### src/rtl/cache_miss_handler_if.sv
// Bundle of the CPU request/response, cache-array lookup/fill and
// next-level memory ports driven or observed by cache_miss_handler.
interface cache_miss_handler_if #(
    parameter int ADDR_W = 32,
    parameter int B      = 4
);
    localparam int DATA_W = B * 8;
    localparam int TAG_W  = ADDR_W - $clog2(B);

    logic              req_valid_i;
    logic              req_ready_o;
    logic              req_we_i;
    logic [ADDR_W-1:0] req_addr_i;
    logic [DATA_W-1:0] req_wdata_i;
    logic              resp_valid_o;
    logic [DATA_W-1:0] resp_rdata_o;

    logic [TAG_W-1:0]  lookup_tag_o;
    logic              lookup_hit_i;
    logic [DATA_W-1:0] lookup_data_i;
    logic              victim_valid_i;
    logic              victim_dirty_i;
    logic [TAG_W-1:0]  victim_tag_i;
    logic [DATA_W-1:0] victim_data_i;
    logic              fill_en_o;
    logic              fill_sel_hit_o;
    logic [TAG_W-1:0]  fill_tag_o;
    logic [DATA_W-1:0] fill_data_o;
    logic              fill_dirty_o;

    logic              mem_req_valid_o;
    logic              mem_req_ready_i;
    logic              mem_req_we_o;
    logic [ADDR_W-1:0] mem_req_addr_o;
    logic [DATA_W-1:0] mem_req_wdata_o;
    logic              mem_resp_valid_i;
    logic [DATA_W-1:0] mem_resp_data_i;

    modport master (
        input  req_valid_i, req_we_i, req_addr_i, req_wdata_i,
        input  lookup_hit_i, lookup_data_i,
        input  victim_valid_i, victim_dirty_i, victim_tag_i, victim_data_i,
        input  mem_req_ready_i, mem_resp_valid_i, mem_resp_data_i,
        output req_ready_o, resp_valid_o, resp_rdata_o, lookup_tag_o,
        output fill_en_o, fill_sel_hit_o, fill_tag_o, fill_data_o, fill_dirty_o,
        output mem_req_valid_o, mem_req_we_o, mem_req_addr_o, mem_req_wdata_o
    );

    modport slave (
        output req_valid_i, req_we_i, req_addr_i, req_wdata_i,
        output lookup_hit_i, lookup_data_i,
        output victim_valid_i, victim_dirty_i, victim_tag_i, victim_data_i,
        output mem_req_ready_i, mem_resp_valid_i, mem_resp_data_i,
        input  req_ready_o, resp_valid_o, resp_rdata_o, lookup_tag_o,
        input  fill_en_o, fill_sel_hit_o, fill_tag_o, fill_data_o, fill_dirty_o,
        input  mem_req_valid_o, mem_req_we_o, mem_req_addr_o, mem_req_wdata_o
    );
endinterface

### src/rtl/cache_miss_handler.sv
// One-request-at-a-time sequencer for a fully associative cache: lookup,
// dirty-victim writeback, refill or write-allocate, response, statistics.
module cache_miss_handler #(
    parameter int ADDR_W = 32,
    parameter int B      = 4,
    parameter int TAG_W  = ADDR_W - $clog2(B),
    parameter int CNT_W  = 32
) (
    input  logic             clk,
    input  logic             rst,
    cache_miss_handler_if.master bus,
    output logic [CNT_W-1:0] hit_cnt_o,
    output logic [CNT_W-1:0] miss_cnt_o,
    output logic [CNT_W-1:0] wb_cnt_o
);
    localparam int DATA_W = B * 8;
    localparam int OFF_W  = $clog2(B);

    typedef enum logic [2:0] {
        IDLE    = 3'd0,
        LOOKUP  = 3'd1,
        WB_REQ  = 3'd2,
        RF_REQ  = 3'd3,
        RF_WAIT = 3'd4,
        FILL    = 3'd5,
        RESP    = 3'd6
    } state_e;

    state_e            state_q, state_d;
    logic              we_q, we_d;
    logic [TAG_W-1:0]  tag_q, tag_d;
    logic [DATA_W-1:0] wdata_q, wdata_d;
    logic [DATA_W-1:0] data_q, data_d;
    logic [TAG_W-1:0]  vtag_q, vtag_d;
    logic [DATA_W-1:0] vdata_q, vdata_d;
    logic [CNT_W-1:0]  hit_cnt_q, hit_cnt_d;
    logic [CNT_W-1:0]  miss_cnt_q, miss_cnt_d;
    logic [CNT_W-1:0]  wb_cnt_q, wb_cnt_d;

    logic              resp_valid_s;
    logic              fill_en_s;
    logic              mem_valid_s;
    logic              unused_off_s;

    function automatic logic [CNT_W-1:0] sat_inc(input logic [CNT_W-1:0] v);
        return (&v) ? v : v + {{(CNT_W-1){1'b0}}, 1'b1};
    endfunction

    // Offset bits select a byte within the single-word line and carry no meaning here.
    assign unused_off_s = ^bus.req_addr_i[OFF_W-1:0];

    // State and datapath registers.
    always_ff @(posedge clk) begin
        if (rst) begin
            state_q    <= IDLE;
            we_q       <= 1'b0;
            tag_q      <= '0;
            wdata_q    <= '0;
            data_q     <= '0;
            vtag_q     <= '0;
            vdata_q    <= '0;
            hit_cnt_q  <= '0;
            miss_cnt_q <= '0;
            wb_cnt_q   <= '0;
        end else begin
            state_q    <= state_d;
            we_q       <= we_d;
            tag_q      <= tag_d;
            wdata_q    <= wdata_d;
            data_q     <= data_d;
            vtag_q     <= vtag_d;
            vdata_q    <= vdata_d;
            hit_cnt_q  <= hit_cnt_d;
            miss_cnt_q <= miss_cnt_d;
            wb_cnt_q   <= wb_cnt_d;
        end
    end

    // Next-state logic and per-state outputs.
    always_comb begin
        state_d    = state_q;
        we_d       = we_q;
        tag_d      = tag_q;
        wdata_d    = wdata_q;
        data_d     = data_q;
        vtag_d     = vtag_q;
        vdata_d    = vdata_q;
        hit_cnt_d  = hit_cnt_q;
        miss_cnt_d = miss_cnt_q;
        wb_cnt_d   = wb_cnt_q;

        bus.req_ready_o     = 1'b0;
        resp_valid_s        = 1'b0;
        bus.resp_rdata_o    = '0;
        bus.lookup_tag_o    = (state_q == IDLE) ? '0 : tag_q;
        fill_en_s           = 1'b0;
        bus.fill_sel_hit_o  = 1'b0;
        bus.fill_tag_o      = '0;
        bus.fill_data_o     = '0;
        bus.fill_dirty_o    = 1'b0;
        mem_valid_s         = 1'b0;
        bus.mem_req_we_o    = 1'b0;
        bus.mem_req_addr_o  = '0;
        bus.mem_req_wdata_o = '0;

        case (state_q)
            IDLE: begin
                bus.req_ready_o = 1'b1;
                if (bus.req_valid_i) begin
                    we_d    = bus.req_we_i;
                    tag_d   = bus.req_addr_i[ADDR_W-1:OFF_W];
                    wdata_d = bus.req_wdata_i;
                    state_d = LOOKUP;
                end else begin
                    state_d = IDLE;
                end
            end
            LOOKUP: begin
                if (bus.lookup_hit_i) begin
                    hit_cnt_d = sat_inc(hit_cnt_q);
                    state_d   = RESP;
                    if (we_q) begin
                        fill_en_s          = 1'b1;
                        bus.fill_sel_hit_o = 1'b1;
                        bus.fill_tag_o     = tag_q;
                        bus.fill_data_o    = wdata_q;
                        bus.fill_dirty_o   = 1'b1;
                    end else begin
                        data_d = bus.lookup_data_i;
                    end
                end else begin
                    miss_cnt_d = sat_inc(miss_cnt_q);
                    // The victim is only stable until the next fill, so capture it now.
                    if (bus.victim_valid_i && bus.victim_dirty_i) begin
                        vtag_d  = bus.victim_tag_i;
                        vdata_d = bus.victim_data_i;
                        state_d = WB_REQ;
                    end else if (we_q) begin
                        state_d = FILL;
                    end else begin
                        state_d = RF_REQ;
                    end
                end
            end
            WB_REQ: begin
                mem_valid_s         = 1'b1;
                bus.mem_req_we_o    = 1'b1;
                bus.mem_req_addr_o  = {vtag_q, {OFF_W{1'b0}}};
                bus.mem_req_wdata_o = vdata_q;
                if (bus.mem_req_ready_i) begin
                    wb_cnt_d = sat_inc(wb_cnt_q);
                    state_d  = we_q ? FILL : RF_REQ;
                end else begin
                    state_d = WB_REQ;
                end
            end
            RF_REQ: begin
                mem_valid_s        = 1'b1;
                bus.mem_req_addr_o = {tag_q, {OFF_W{1'b0}}};
                if (bus.mem_req_ready_i) begin
                    state_d = RF_WAIT;
                end else begin
                    state_d = RF_REQ;
                end
            end
            RF_WAIT: begin
                if (bus.mem_resp_valid_i) begin
                    data_d  = bus.mem_resp_data_i;
                    state_d = FILL;
                end else begin
                    state_d = RF_WAIT;
                end
            end
            FILL: begin
                // A store overwrites the whole line, so it allocates without a refill.
                fill_en_s        = 1'b1;
                bus.fill_tag_o   = tag_q;
                bus.fill_data_o  = we_q ? wdata_q : data_q;
                bus.fill_dirty_o = we_q;
                state_d          = RESP;
            end
            RESP: begin
                resp_valid_s     = 1'b1;
                bus.resp_rdata_o = we_q ? '0 : data_q;
                state_d          = IDLE;
            end
            default: begin
                state_d = IDLE;
            end
        endcase
    end

    // Strobes are squashed while reset is sampled so an aborted transaction has no side effects.
    assign bus.resp_valid_o    = resp_valid_s & ~rst;
    assign bus.fill_en_o       = fill_en_s & ~rst;
    assign bus.mem_req_valid_o = mem_valid_s & ~rst;

    assign hit_cnt_o  = hit_cnt_q;
    assign miss_cnt_o = miss_cnt_q;
    assign wb_cnt_o   = wb_cnt_q;
endmodule

### src/flat_wrapper.sv
// flat-port wrapper written by rule: the top's interface ports become plain ports
module cache_miss_handler_flat 
#(
    parameter int ADDR_W = 32,
    parameter int B      = 4,
    parameter int TAG_W  = ADDR_W - $clog2(B),
    parameter int CNT_W  = 32
)
  (clk, rst, hit_cnt_o, miss_cnt_o, wb_cnt_o, bus_req_valid_i, bus_req_we_i, bus_req_addr_i, bus_req_wdata_i, bus_lookup_hit_i, bus_lookup_data_i, bus_victim_valid_i, bus_victim_dirty_i, bus_victim_tag_i, bus_victim_data_i, bus_mem_req_ready_i, bus_mem_resp_valid_i, bus_mem_resp_data_i, bus_req_ready_o, bus_resp_valid_o, bus_resp_rdata_o, bus_lookup_tag_o, bus_fill_en_o, bus_fill_sel_hit_o, bus_fill_tag_o, bus_fill_data_o, bus_fill_dirty_o, bus_mem_req_valid_o, bus_mem_req_we_o, bus_mem_req_addr_o, bus_mem_req_wdata_o);
  cache_miss_handler_if #(.ADDR_W(ADDR_W), .B(B)) bus_i ();
  input  logic clk;
  input  logic rst;
  output logic [CNT_W-1:0] hit_cnt_o;
  output logic [CNT_W-1:0] miss_cnt_o;
  output logic [CNT_W-1:0] wb_cnt_o;
  input wire logic [$bits(bus_i.req_valid_i)-1:0] bus_req_valid_i;
  input wire logic [$bits(bus_i.req_we_i)-1:0] bus_req_we_i;
  input wire logic [$bits(bus_i.req_addr_i)-1:0] bus_req_addr_i;
  input wire logic [$bits(bus_i.req_wdata_i)-1:0] bus_req_wdata_i;
  input wire logic [$bits(bus_i.lookup_hit_i)-1:0] bus_lookup_hit_i;
  input wire logic [$bits(bus_i.lookup_data_i)-1:0] bus_lookup_data_i;
  input wire logic [$bits(bus_i.victim_valid_i)-1:0] bus_victim_valid_i;
  input wire logic [$bits(bus_i.victim_dirty_i)-1:0] bus_victim_dirty_i;
  input wire logic [$bits(bus_i.victim_tag_i)-1:0] bus_victim_tag_i;
  input wire logic [$bits(bus_i.victim_data_i)-1:0] bus_victim_data_i;
  input wire logic [$bits(bus_i.mem_req_ready_i)-1:0] bus_mem_req_ready_i;
  input wire logic [$bits(bus_i.mem_resp_valid_i)-1:0] bus_mem_resp_valid_i;
  input wire logic [$bits(bus_i.mem_resp_data_i)-1:0] bus_mem_resp_data_i;
  output wire logic [$bits(bus_i.req_ready_o)-1:0] bus_req_ready_o;
  output wire logic [$bits(bus_i.resp_valid_o)-1:0] bus_resp_valid_o;
  output wire logic [$bits(bus_i.resp_rdata_o)-1:0] bus_resp_rdata_o;
  output wire logic [$bits(bus_i.lookup_tag_o)-1:0] bus_lookup_tag_o;
  output wire logic [$bits(bus_i.fill_en_o)-1:0] bus_fill_en_o;
  output wire logic [$bits(bus_i.fill_sel_hit_o)-1:0] bus_fill_sel_hit_o;
  output wire logic [$bits(bus_i.fill_tag_o)-1:0] bus_fill_tag_o;
  output wire logic [$bits(bus_i.fill_data_o)-1:0] bus_fill_data_o;
  output wire logic [$bits(bus_i.fill_dirty_o)-1:0] bus_fill_dirty_o;
  output wire logic [$bits(bus_i.mem_req_valid_o)-1:0] bus_mem_req_valid_o;
  output wire logic [$bits(bus_i.mem_req_we_o)-1:0] bus_mem_req_we_o;
  output wire logic [$bits(bus_i.mem_req_addr_o)-1:0] bus_mem_req_addr_o;
  output wire logic [$bits(bus_i.mem_req_wdata_o)-1:0] bus_mem_req_wdata_o;
  assign bus_i.req_valid_i = bus_req_valid_i;
  assign bus_i.req_we_i = bus_req_we_i;
  assign bus_i.req_addr_i = bus_req_addr_i;
  assign bus_i.req_wdata_i = bus_req_wdata_i;
  assign bus_i.lookup_hit_i = bus_lookup_hit_i;
  assign bus_i.lookup_data_i = bus_lookup_data_i;
  assign bus_i.victim_valid_i = bus_victim_valid_i;
  assign bus_i.victim_dirty_i = bus_victim_dirty_i;
  assign bus_i.victim_tag_i = bus_victim_tag_i;
  assign bus_i.victim_data_i = bus_victim_data_i;
  assign bus_i.mem_req_ready_i = bus_mem_req_ready_i;
  assign bus_i.mem_resp_valid_i = bus_mem_resp_valid_i;
  assign bus_i.mem_resp_data_i = bus_mem_resp_data_i;
  assign bus_req_ready_o = bus_i.req_ready_o;
  assign bus_resp_valid_o = bus_i.resp_valid_o;
  assign bus_resp_rdata_o = bus_i.resp_rdata_o;
  assign bus_lookup_tag_o = bus_i.lookup_tag_o;
  assign bus_fill_en_o = bus_i.fill_en_o;
  assign bus_fill_sel_hit_o = bus_i.fill_sel_hit_o;
  assign bus_fill_tag_o = bus_i.fill_tag_o;
  assign bus_fill_data_o = bus_i.fill_data_o;
  assign bus_fill_dirty_o = bus_i.fill_dirty_o;
  assign bus_mem_req_valid_o = bus_i.mem_req_valid_o;
  assign bus_mem_req_we_o = bus_i.mem_req_we_o;
  assign bus_mem_req_addr_o = bus_i.mem_req_addr_o;
  assign bus_mem_req_wdata_o = bus_i.mem_req_wdata_o;
  cache_miss_handler #(.ADDR_W(ADDR_W), .B(B), .TAG_W(TAG_W), .CNT_W(CNT_W)) u_core (.clk(clk), .rst(rst), .bus(bus_i), .hit_cnt_o(hit_cnt_o), .miss_cnt_o(miss_cnt_o), .wb_cnt_o(wb_cnt_o));
endmodule
### config.mk
export PLATFORM = ihp-sg13g2
export DESIGN_NAME = cache_miss_handler_flat
export DESIGN_NICKNAME = d
export VERILOG_FILES = /design/src/rtl/cache_miss_handler_if.sv /design/src/rtl/cache_miss_handler.sv /design/src/flat_wrapper.sv
export SDC_FILE = /design/constraint.sdc
export NUM_CORES = 1
export LEC_CHECK = 0
export BUFFER_PORTS_ARGS = -buffer_cell sg13g2_buf_2
export CAP_MARGIN = 30
export CORE_UTILIZATION = 48
export CTS_CLUSTER_SIZE = 5
export DETAILED_ROUTE_END_ITERATION = 6
export GPL_ROUTABILITY_DRIVEN = 1
export HOLD_SLACK_MARGIN = 0.03
export PLACE_DENSITY = 0.79
export SLEW_MARGIN = 20
export SYNTH_ARGS = -nofsm -noshare
export SYNTH_HDL_FRONTEND = slang
export SYNTH_SLANG_ARGS = --single-unit
### constraint.sdc
create_clock -name clk -period 1.4 [get_ports clk]
set_input_delay 0.07 -clock clk [delete_from_list [all_inputs] [get_ports clk]]
set_output_delay 0.07 -clock clk [all_outputs]
set_load 0.01 [all_outputs]
==> summary.md, run 1 <==
| Metric | Value |
|---|---|
| Status | finished with violations |
| Failing checks | negative setup slack |
| Final std cells w/o fill | 2909 |
| RSZ-0062 raised after global routing | yes |
| Mapped Cells | 1710 |
| XOR/XNOR Fraction of Synth Area | 0.0561% |
| Fin. Hold Viols | 0 |
| Worst skew pair latency | 330 ps |
| Clock root buffer | buf_8 |
| Routed vias | 17200 |
| Final worst setup slack | -78.9 ps |
| Yosys top cell by area | dfrbpq_1 |
| DRT Pass-1 Iters | 5 |
| GPL Wtd Cong | 0.639 |
| Rows | 61 |
| CP endpoint kind | output port |
| Die W | 267 um |
| Clock Pin Slew Worst Setup and Hold Paths | 30 ps |
| Compound-Gate Fraction of Synth Area | 10.3% |
| CTS buffer count | 61 |
| Final setup viols | 65 |
| Tcrit/Tclk final | 106% |
| # Taps | 0 |
| Distinct cell type count after synthesis | 35 |
| Vias per cell | 5.90 |
| FMAX | 0.676 GHz |
| Critical path type | flip-flop to output port |
| Tmin final | 1480 ps |
| Yosys Warn Count | 1 |
| # port buffers | 485 |
| Actual slew at the worst max-slew pin | 323 ps |
| Die area | 71400 sq um |
| Pre-CTS setup slack | -31.5 ps |
| Startpoint Class | flip-flop |
| Simple-gate share of the synthesized area | 28.6% |
| P&R area growth vs syn | 58.7% |
| Routed wl Metal4 | 8830 um |
| Post-Syn Area per Cell | 15.1 sq um |
| P_leak | 1.18 uW |
| H-tree depth | 3 |
| Critical Path Max Stage Delay | 190 ps |
| Worst Path Max Fanout | 6 |
| Commonest register cell after synthesis | dfrbpq_1 |
| VDD IR max | 17.0 mV |
| Req. time, crit path | 1330 ps |
| Max-slew headroom | 87.1% |
| Nets | 3099 |
| Routed WL per cell | 30.0 um |
| Pwr Density | 568 nW/um^2 |
| Max layer used | Metal5 |
| Initial DRC count | 1529 |
| Synth Cell Area | 25900 sq um |
| Final WL | 87400 um |
| Crit-path slowest cell | dfrbpq_2 |
| Post-synth top area share | 48.5% |
| Die height | 267 um |
| Share of cells above drive strength 1 | 27.4% |
| Power, Total | 23300 uW |
| CTS tree | done |
| Metal3 wire length | 34100 um |
| GRT Total Usage | 14.9% |
| Finished Core Util | 76.8% |
| Multi-input logic area | 11900 sq um |
| Hpwl dp | 57100 um |
| # DRC | 0 |
| Sink Count | 256 |
| Max-cap violations | 0 |
| # placed instances | 2585 |
| CORE AREA | 53500 sq um |
| First-pass GRT wire length | 124000 um |
| Worst-path cell chain | or2_1 -> nor3_2 -> buf_8 -> nand2_2 -> nand2_2 -> buf_16 -> buf_8 -> and2_1 -> buf_2 |
| Combinational family with the most area after synthesis | simple AND/OR/NAND/NOR gates |
| Post-route ant nets | 0 |
| Worst EP arrival | 1410 ps |
| Number of global-route vias before repair | 16100 |
| Post-synthesis sequential area ratio | 48.5% |
| Max-fanout violation count | 0 |
| Total grt overflow | 0 |
| DRT Metal2 WL | 44300 um |
| Seq. cell area | 12600 sq um |
| Worst Hold Class | primary input to flip-flop |
| Largest net degree at the start of global routing | 9 |
| Top post-synthesis cells by area | dfrbpq_1 (48%), nand2_1 (8.2%), a21oi_1 (6.0%) |
| Ports | 490 |
| Maximum buffer depth of the clock tree | 3 |
| Share of synthesized area spent on multiplexers | 5.47% |
| Final slew viol count | 0 |
| Initial Util | 48.4% |
| Initial antenna violation count | 0 |
| Clock Skew | 15.5 ps |
| Diode count | 0 |
| Yosys reg bits | 256 |
| Filler cells | 2056 |
## cell usage after synthesis, types with 8 or more instances
| cell type | number |
|---|---|
| nor4_2 | 8 |
| or2_1 | 9 |
| buf_1 | 98 |
| a22oi_1 | 64 |
| inv_1 | 96 |
| nand2_1 | 294 |
| nor2_1 | 142 |
| nor3_2 | 9 |
| o21ai_1 | 35 |
| dfrbpq_1 | 256 |
| and4_1 | 16 |
| nor3_1 | 74 |
| and3_1 | 8 |
| or3_1 | 20 |
| nor4_1 | 14 |
| nand3_1 | 26 |
| buf_4 | 10 |
| a21oi_1 | 172 |
| nor2b_1 | 74 |
| buf_2 | 35 |
| nand4_1 | 30 |
| and2_1 | 108 |
| mux2_1 | 78 |
## final timing paths
path	from	to	slack [ps]	cells past startpoint
worst min register to register	u_core.vdata_q[8]	u_core.vdata_q[8]	300	2
worst max-delay path	u_core.state_q[2]	bus_fill_tag_o[3]	-80	9
worst max register to register	u_core.state_q[2]	u_core.hit_cnt_o[12]	-70	10
worst min-delay path	bus_lookup_data_i[27]	u_core.data_q[27]	60	4
## registers in the layout, summed over array words and instances (netlist names)
| name | cells |
|---|---|
| u_core.vtag_q | 30 |
| u_core.wb_cnt_o | 32 |
| u_core.tag_q | 30 |
| u_core.state_q | 3 |
| u_core.vdata_q | 32 |
| u_core.hit_cnt_o | 32 |
| u_core.data_q | 32 |
| u_core.we_q | 1 |
| u_core.miss_cnt_o | 32 |
| u_core.wdata_q | 32 |
## cells in the final DEF (no fill, tap or decap), types with 28 or more instances in the layout
cell	instances
buf_2	542
nand2_1	290
tiehi	256
dfrbpq_1	248
buf_1	224
a21oi_1	167
dlygate4sd3_1	166
nor2_1	134
and2_1	104
inv_1	97
mux2_1	78
nor2b_1	72
buf_16	68
a22oi_1	64
buf_8	62
nor3_1	46
nor3_2	37
o21ai_1	35
nand4_1	30
buf_4	28
## per-layer routing
layer / vias to the layer above / track usage (%)
Metal4: 14 / 2.04
Metal2: 7945 / 39.0
Metal3: 1159 / 20.8
Metal5: - / 0
Metal1: 8056 / -
## layout make-up
cell class              count  area share (%)
clock buffers              71            6.85
clock inverters             1          0.0133
inverters                  97            1.29
multi-input cells        1207            29.0
flip-flops and latches    256            30.6
tie cells                 258            4.56
repair buffers           1019            27.7
## stage by stage
stage	cell area, sq um	hold WS [ps]	TNS, ps
final	41100	63.7	-2060
after global routing	41100	33.5	-20750
after CTS	39900	30.3	-5390
after detailed placement	33300	244	-92.4
after global placement	33300	239	0
after floorplan	27700	176	-12.6
## worst max-delay path, delay by kind of cell (launching register included)
family,cells,cell delay [ps]
buffers and inverters,4,380
DFF,1,190
and+or+nand+nor,5,510
## kinds of logic (layout without fill, tap and decap cells)
family,count (synthesis),after routing
xor+xnor,1,1
mux,78,78
buf+inv,245,1188
flops,256,256
other cells,2,258
compound gates,277,277
simple gates,851,851
## where the power goes
part           switching, uW  internal [uW]
clock                   2750           6320
sequential               296          10600
combinational           1680           1700
## timing repair
action | CTS | global route
setup buffers | 42 | 55
endpoints found under the hold margin | 149 | 0
hold buffers | 166 | 0
pin swaps | 44 | 64
gates resized for setup | 104 | 142
setup endpoints to repair | 202 | 342
Note: power is estimated with default switching activity, not from simulation.
==> run 2: changes to the inputs <==
Settings changed: CTS_BUF_LIST from default to sg13g2_buf_8 sg13g2_buf_16.
==> run 2 against run 1 <==
Compared with the run above: combinational power is essentially flat; first-iteration DRC count grew 2.6%; clock-buffer cell count decreased by 5; the run still ends with negative setup slack unresolved; non-clock buffer count down 2; maximum frequency increased by 0.13%; via count barely moved; design area about the same; die area unchanged; sequential power is essentially flat; flip-flop and latch count stayed put; cell count about the same; largest power group unchanged.
==> summary.md, run 2 (same netlist as run 1, synthesis figures left out) <==
| Metric | Value |
|---|---|
| Power, Total | 23300 uW (about the same) |
| Worst EP arrival | 1410 ps (about the same) |
| Pwr Density | 568 nW/um^2 (about the same) |
| First-pass GRT wire length | 124000 um (about the same) |
| Flop pwr share | 46.6% (about the same) |
| # DRC | 0 (unchanged) |
| RSZ-0062 raised after global routing | yes |
| Number of global-route vias before repair | 16100 (+0.012%) |
| FMAX | 0.677 GHz (+0.13%) |
| Hold Path Depth | 3 (-1) |
| Initial DRC count | 1568 (+2.6%) |
| Failing checks | negative setup slack |
| CORE AREA | 53500 sq um (unchanged) |
| Nets | 3097 (-0.065%) |
| # Taps | 0 (unchanged) |
| CTS buffer count | 61 (unchanged) |
| Initial antenna violation count | 0 (unchanged) |
| Die area | 71400 sq um (unchanged) |
| Filler cells | 2055 (-0.049%) |
| Initial Util | 48.4% (unchanged) |
| GRT Total Usage | 14.9% (about the same) |
| P_int | 18600 uW (-0.13%) |
| P&R area growth vs syn | 58.6% (about the same) |
| Fin. Hold Viols | 0 (unchanged) |
| Tcrit/Tclk final | 105% (-0.14 points) |
| Startpoint Class | flip-flop |
| Rows | 61 (unchanged) |
| Multi-input logic area | 11900 sq um (about the same) |
| Routed WL per cell | 30.3 um (+0.79%) |
| Crit-path slowest cell | dfrbpq_2 |
| Share of cells above drive strength 1 | 27.4% (-0.050 points) |
| P_leak | 1.18 uW (+0.11%) |
| Maximum buffer depth of the clock tree | 3 (unchanged) |
| Sink Count | 256 (unchanged) |
| Clock root buffer | buf_8 |
| H-tree depth | 3 (unchanged) |
| Die W | 267 um (unchanged) |
| Worst skew pair latency | 330 ps (about the same) |
| Actual slew at the worst max-slew pin | 338 ps (+15.1 ps) |
| Die height | 267 um (unchanged) |
| # port buffers | 485 (unchanged) |
| Tmin final | 1480 ps (-1.92 ps) |
| Routed vias | 17200 (+0.070%) |
| GPL Wtd Cong | 0.639 (unchanged) |
| Fin Setup TNS | -1140 ps (+919 ps) |
| Ports | 490 (unchanged) |
| Max-slew headroom | 86.5% (-0.60 points) |
| Critical Path Max Stage Delay | 240 ps (+50 ps) |
| Max-cap violations | 0 (unchanged) |
| Final worst setup slack | -77.0 ps (+1.92 ps) |
| Clock Skew | 16.3 ps (+0.790 ps) |
| Hpwl dp | 57100 um (unchanged) |
| Seq. cell area | 12600 sq um (about the same) |
| Most frequent CP cell | buf_8 |
| Worst Path Max Fanout | 7 (+1) |
| Share of power burned in combinational logic | 14.6% (about the same) |
| Final setup viols | 72 (+11%) |
| FF-to-FF setup slack | -30 ps (+40 ps) |
| CP delay by family, top | buffers and inverters |
| Switching Fraction | 20.3% (+0.092 points) |
| Req. time, crit path | 1330 ps (about the same) |
| Final slew viol count | 0 (unchanged) |
| Largest net degree at the start of global routing | 9 (unchanged) |
| DRT Pass-1 Iters | 5 (unchanged) |
| CP endpoint kind | output port |
| Clk pwr share | 38.8% (about the same) |
| Final WL | 88000 um (+0.72%) |
| Post-route ant nets | 0 (unchanged) |
| Worst-path cell chain | inv_1 -> nor4_2 -> buf_8 -> buf_8 -> buf_8 -> a22oi_1 -> inv_1 -> buf_2 |
| Max-fanout violation count | 0 (unchanged) |
| Worst path depth | 8 (-1) |
| VDD IR max | 19.2 mV (+13%) |
| Commonest cells after routing, fill and taps aside | buf_2 (543), nand2_1 (290), tiehi (256) |
| Critical path type | flip-flop to output port |
| Worst Hold Class | primary input to flip-flop |
| Clock Pin Slew Worst Setup and Hold Paths | 20 ps (about the same) |
| Worst r2r path cells | 10 (unchanged) |
| Total grt overflow | 0 (unchanged) |
| Status | finished with violations |
| Critical path buffer and inverter count | 6 (+2) |
| Most common cell after layout, fill and taps aside | buf_2 |
| Diode count | 0 (unchanged) |
| Switch Pwr | 4740 uW (+0.44%) |
| Vias per cell | 5.91 (+0.14%) |
| CTS tree | done |
==> run 2: cell types whose count changed in the layout (fill, tap and decap cells not counted), moves of 2 or more <==
cell and change:
buf_1 -8, inv_1 +5, buf_8 +3, nor2_1 +2, nor2_2 -2, buf_4 -3
==> run 2: power by group through the flow <==
stage          combinational [uW]  sequential [uW]  clock [uW]
6_report                     3400            10900        9040
5_1_grt                      3600            10900        9370
4_1_cts                      2910            10800        9000
3_5_place_dp                 2240            10900           0
3_3_place_gp                 2170            10900           0
2_1_floorplan                1310            10800           0
==> run 2: layer usage <==
metal / up-vias / routed length [um] / part of all wire [%] / track usage, %
Metal4: 16 / 8540 / 9.7 / 2.04
Metal2: 8012 / 44800 / 51 / 39.0
Metal1: 8052 / - / - / -
Metal5: - / 121 / 0.14 / 0
Metal3: 1106 / 34500 / 39 / 20.8
==> run 2: metrics by stage <==
step / worst slack [ps] / utilization [%] / area (sq um) / hold WS, ps / cells
final: -77.0 / 76.8 / 41100 / 60.8 / 2907
after global routing: -205 / 76.8 / 41100 / 33.5 / 2907
after global placement: 31.3 / 62.3 / 33300 / 239 / 2583
after CTS: -99.9 / 74.6 / 39900 / 30.3 / 2864
after floorplan: -6.28 / - / 27700 / 176 / 1966
after detailed placement: -31.5 / 62.3 / 33300 / 244 / 2585
==> run 2: layout make-up <==
cell class / instances / share of cell area, %
flip-flops and latches: 256 / 30.6
tie cells: 258 / 4.56
multi-input cells: 1207 / 28.9
clock buffers: 66 / 6.76
inverters: 97 / 1.29
repair buffers: 1017 / 27.8
clock inverters: 6 / 0.0795
==> run 2: worst paths after layout <==
| path | startpoint | to |
|---|---|---|
| max reg2reg | u_core.state_q[2] | u_core.hit_cnt_o[12] |
| max | u_core.we_q | bus_fill_data_o[11] |
| min | bus_mem_resp_valid_i | u_core.state_q[0] |
| min reg2reg | u_core.vdata_q[8] | u_core.vdata_q[8] |
==> run 2: worst register-to-register path, stage by stage, from the launching register on <==
cell	delay, ps
dfrbpq_2	190
or2_1	130
nor3_2	110
buf_8	110
buf_1	80
buf_8	90
nand4_1	120
buf_2	140
buf_1	80
nor3_2	90
mux2_1	170
==> run 2: timing repair <==
item | CTS | global route
setup buffers | 42 | 52
endpoints found under the hold margin | 149 | 0
hold buffers | 166 | 0
setup endpoints to repair | 202 | 341
resized for setup | 104 | 143
pin swaps | 44 | 60
==> run 3: changes to the inputs <==
Settings changed: HOLD_SLACK_MARGIN 0.03 to 0.1.
==> run 3 against run 2 <==
Compared with the run above: the flow still finishes with violations (negative setup slack); flip-flop and latch count did not move; die area did not move; clock power barely moved; combinational power rose by 11%; non-clock buffer count rose by 32; maximum frequency fell by 1.1%; global-route usage rose by 0.56 points; sequential share of layout area fell by 0.60 points; first-iteration DRC count rose by 10%; clock skew fell by 2.1 ps; critical endpoint is now u_core.miss_cnt_o[23]; highest routed layer unchanged.
==> summary.md, run 3 (same netlist as run 1, synthesis figures left out) <==
| Metric | Value |
|---|---|
| FMAX | 0.670 GHz (-1.1%) |
| Clock root buffer | buf_8 |
| Req. time, crit path | 1600 ps (+270 ps) |
| GPL Wtd Cong | 0.639 (unchanged) |
| CTS buffer count | 61 (unchanged) |
| Share of cells above drive strength 1 | 28.0% (+0.62 points) |
| Actual slew at the worst max-slew pin | 276 ps (-61.6 ps) |
| Die W | 267 um (unchanged) |
| Post-route ant nets | 0 (unchanged) |
| Filler cells | 1941 (-5.5%) |
| H-tree depth | 3 (unchanged) |
| Initial antenna violation count | 0 (unchanged) |
| CORE AREA | 53500 sq um (unchanged) |
| DRT Metal2 WL | 46100 um (+2.7%) |
| P&R area growth vs syn | 61.8% |
| Worst r2r dst | u_core.miss_cnt_o[23] |
| Initial Util | 48.4% (unchanged) |
| DRT Pass-1 Iters | 5 (unchanged) |
| Worst Hold Class | primary input to flip-flop |
| Vias per cell | 6.04 (+2.2%) |
| Routed wl Metal4 | 11000 um (+29%) |
| Max-slew headroom | 89.0% (+2.5 points) |
| Max-fanout violation count | 0 (unchanged) |
| Pwr Density | 566 nW/um^2 (-0.28%) |
| Largest net degree at the start of global routing | 9 (unchanged) |
| Maximum buffer depth of the clock tree | 3 (unchanged) |
| Crit-path slowest cell | or4_1 |
| Die area | 71400 sq um (unchanged) |
| Worst-path cell chain | buf_1 -> buf_8 -> nor2_2 -> nand4_1 -> buf_2 -> or4_1 -> buf_2 -> buf_4 -> or3_1 -> a21oi_1 |
| WHS | 131 ps (+70.0 ps) |
| Worst r2r path cells | 10 (unchanged) |
| Power, Total | 23700 uW (+1.7%) |
| CP delay by family, top | simple AND/OR/NAND/NOR gates |
| Total grt overflow | 0 (unchanged) |
| Routed WL per cell | 31.7 um (+4.6%) |
| Critical Path Max Stage Delay | 260 ps (+20 ps) |
| Most common cell after layout, fill and taps aside | buf_2 |
| Most frequent CP cell | buf_2 |
| GRT Total Usage | 15.5% (+0.56 points) |
| Diode count | 0 (unchanged) |
| FF-to-FF setup slack | -90 ps (-60 ps) |
| Clock Pin Slew Worst Setup and Hold Paths | 20 ps (about the same) |
| First-pass GRT wire length | 129000 um (+3.5%) |
| P_leak | 1.16 uW (-1.7%) |
| CTS tree | done |
| Tmin final | 1490 ps (+15.8 ps) |
| Final worst setup slack | -92.8 ps (-15.8 ps) |
| CP endpoint kind | flip-flop |
| Worst Path Max Fanout | 8 (+1) |
| Multi-input logic area | 12000 sq um (+0.82%) |
| Final WL | 93000 um (+5.7%) |
| Status | finished with violations |
| # port buffers | 485 (unchanged) |
| Seq. cell area | 12600 sq um (unchanged) |
| Metal3 wire length | 35900 um (+4.0%) |
| Ports | 490 (unchanged) |
| Worst path depth | 10 (+2) |
| Initial DRC count | 1730 (+10%) |
| RSZ-0062 raised after global routing | yes |
| Tcrit/Tclk final | 107% (+1.1 points) |
| Nets | 3129 (+1.0%) |
| Final slew viol count | 0 (unchanged) |
| DP Area | 33300 sq um (unchanged) |
| Startpoint Class | flip-flop |
| Final setup viols | 84 (+17%) |
| Worst EP arrival | 1690 ps (+280 ps) |
| Rows | 61 (unchanged) |
| Reg2reg start | u_core.state_q[2] |
| Sink Count | 256 (unchanged) |
| Routed vias | 17800 (+3.3%) |
| VDD IR max | 19.3 mV (+0.54%) |
| Fin. Hold Viols | 0 (unchanged) |
| Worst skew pair latency | 330 ps (about the same) |
| Number of global-route vias before repair | 16500 (+2.1%) |
| Clock Skew | 14.2 ps (-2.08 ps) |
| # Taps | 0 (unchanged) |
| Critical path buffer and inverter count | 5 (-1) |
| Design area | 41900 sq um (+2.0%) |
| Critical path type | flip-flop to flip-flop |
| Failing checks | negative setup slack |
| Commonest cells after routing, fill and taps aside | buf_2 (534), nand2_1 (289), tiehi (256) |
| Hpwl dp | 57100 um (unchanged) |
| CP Launch Point | u_core.state_q[2] |
| Max-cap violations | 0 (unchanged) |
| # DRC | 0 (unchanged) |
| Die height | 267 um (unchanged) |
| Crit path to | u_core.miss_cnt_o[23] |
[run 3: cell count changes in the layout (fill, tap and decap cells not counted), moves of 5 or more]
cell	previous run	this run
buf_2	543	534
nor2_2	11	19
buf_4	25	30
nor2b_2	2	11
dlygate4sd3_1	166	192
nor2_1	136	128
buf_16	68	73
nor2b_1	72	63
[run 3: worst min path at each step]
stage / depth (start not counted) / start / endpoint / slack, ps
3_5_place_dp: 3 / bus_victim_tag_i[23] / u_core.vtag_q[23] / 240
3_3_place_gp: 3 / bus_victim_tag_i[23] / u_core.vtag_q[23] / 240
4_1_cts: 5 / bus_victim_valid_i / u_core.vdata_q[18] / 120
5_1_grt: 5 / bus_req_valid_i / u_core.tag_q[6] / 120
2_1_floorplan: 2 / bus_req_addr_i[2] / u_core.tag_q[0] / 180
6_report: 5 / bus_req_valid_i / u_core.we_q / 130
[run 3: what timing repair did]
| action | CTS | global route |
|---|---|---|
| hold buffers | 192 | 0 |
| setup buffers | 42 | 58 |
| gates resized for setup | 104 | 193 |
| endpoints found under the hold margin | 161 | 0 |
| cloned | 0 | 0 |
| pin swaps | 44 | 64 |
| setup endpoints to repair | 202 | 345 |
[run 3: cell type report]
type | instances | area share [%]
Sequential cell | 256 | 30.0
Timing Repair Buffer | 1049 | 29.0
Multi-Input combinational cell | 1207 | 28.6
Clock buffer | 66 | 6.63
Tie cell | 258 | 4.47
Inverter | 97 | 1.27
Clock inverter | 6 | 0.0780
[run 3: where the power goes]
part / total (uW) / internal [uW] / switching, uW
clock: 9070 / 6290 / 2780
combinational: 3770 / 1950 / 1820
sequential: 10900 / 10600 / 304
total: 23700 / 18800 / 4900
[run 3: routing by layer]
layer / GRT usage (%) / part of all wire [%]
Metal3: 21.5 / 39
Metal2: 40.6 / 49
Metal4: 1.99 / 12
Metal5: 0 / 0.072
[run 3: per-stage QoR]
stage / setup WS (ps) / utilization (%) / instances / setup TNS (ps)
finish: -92.8 / 78.3 / 2939 / -3290
global route: -191 / 78.3 / 2939 / -20350
CTS: -99.9 / 75.4 / 2890 / -5390
detailed placement: -31.5 / 62.3 / 2585 / -92.4
global placement: 31.3 / 62.3 / 2583 / 0
floorplan: -6.28 / - / 1966 / -12.6
[run 3: tightest hold or removal path: cells and delay by family]
family	cells	cell delay [ps]
simple gates	2	140
buf+inv	2	150
compound gates	1	50
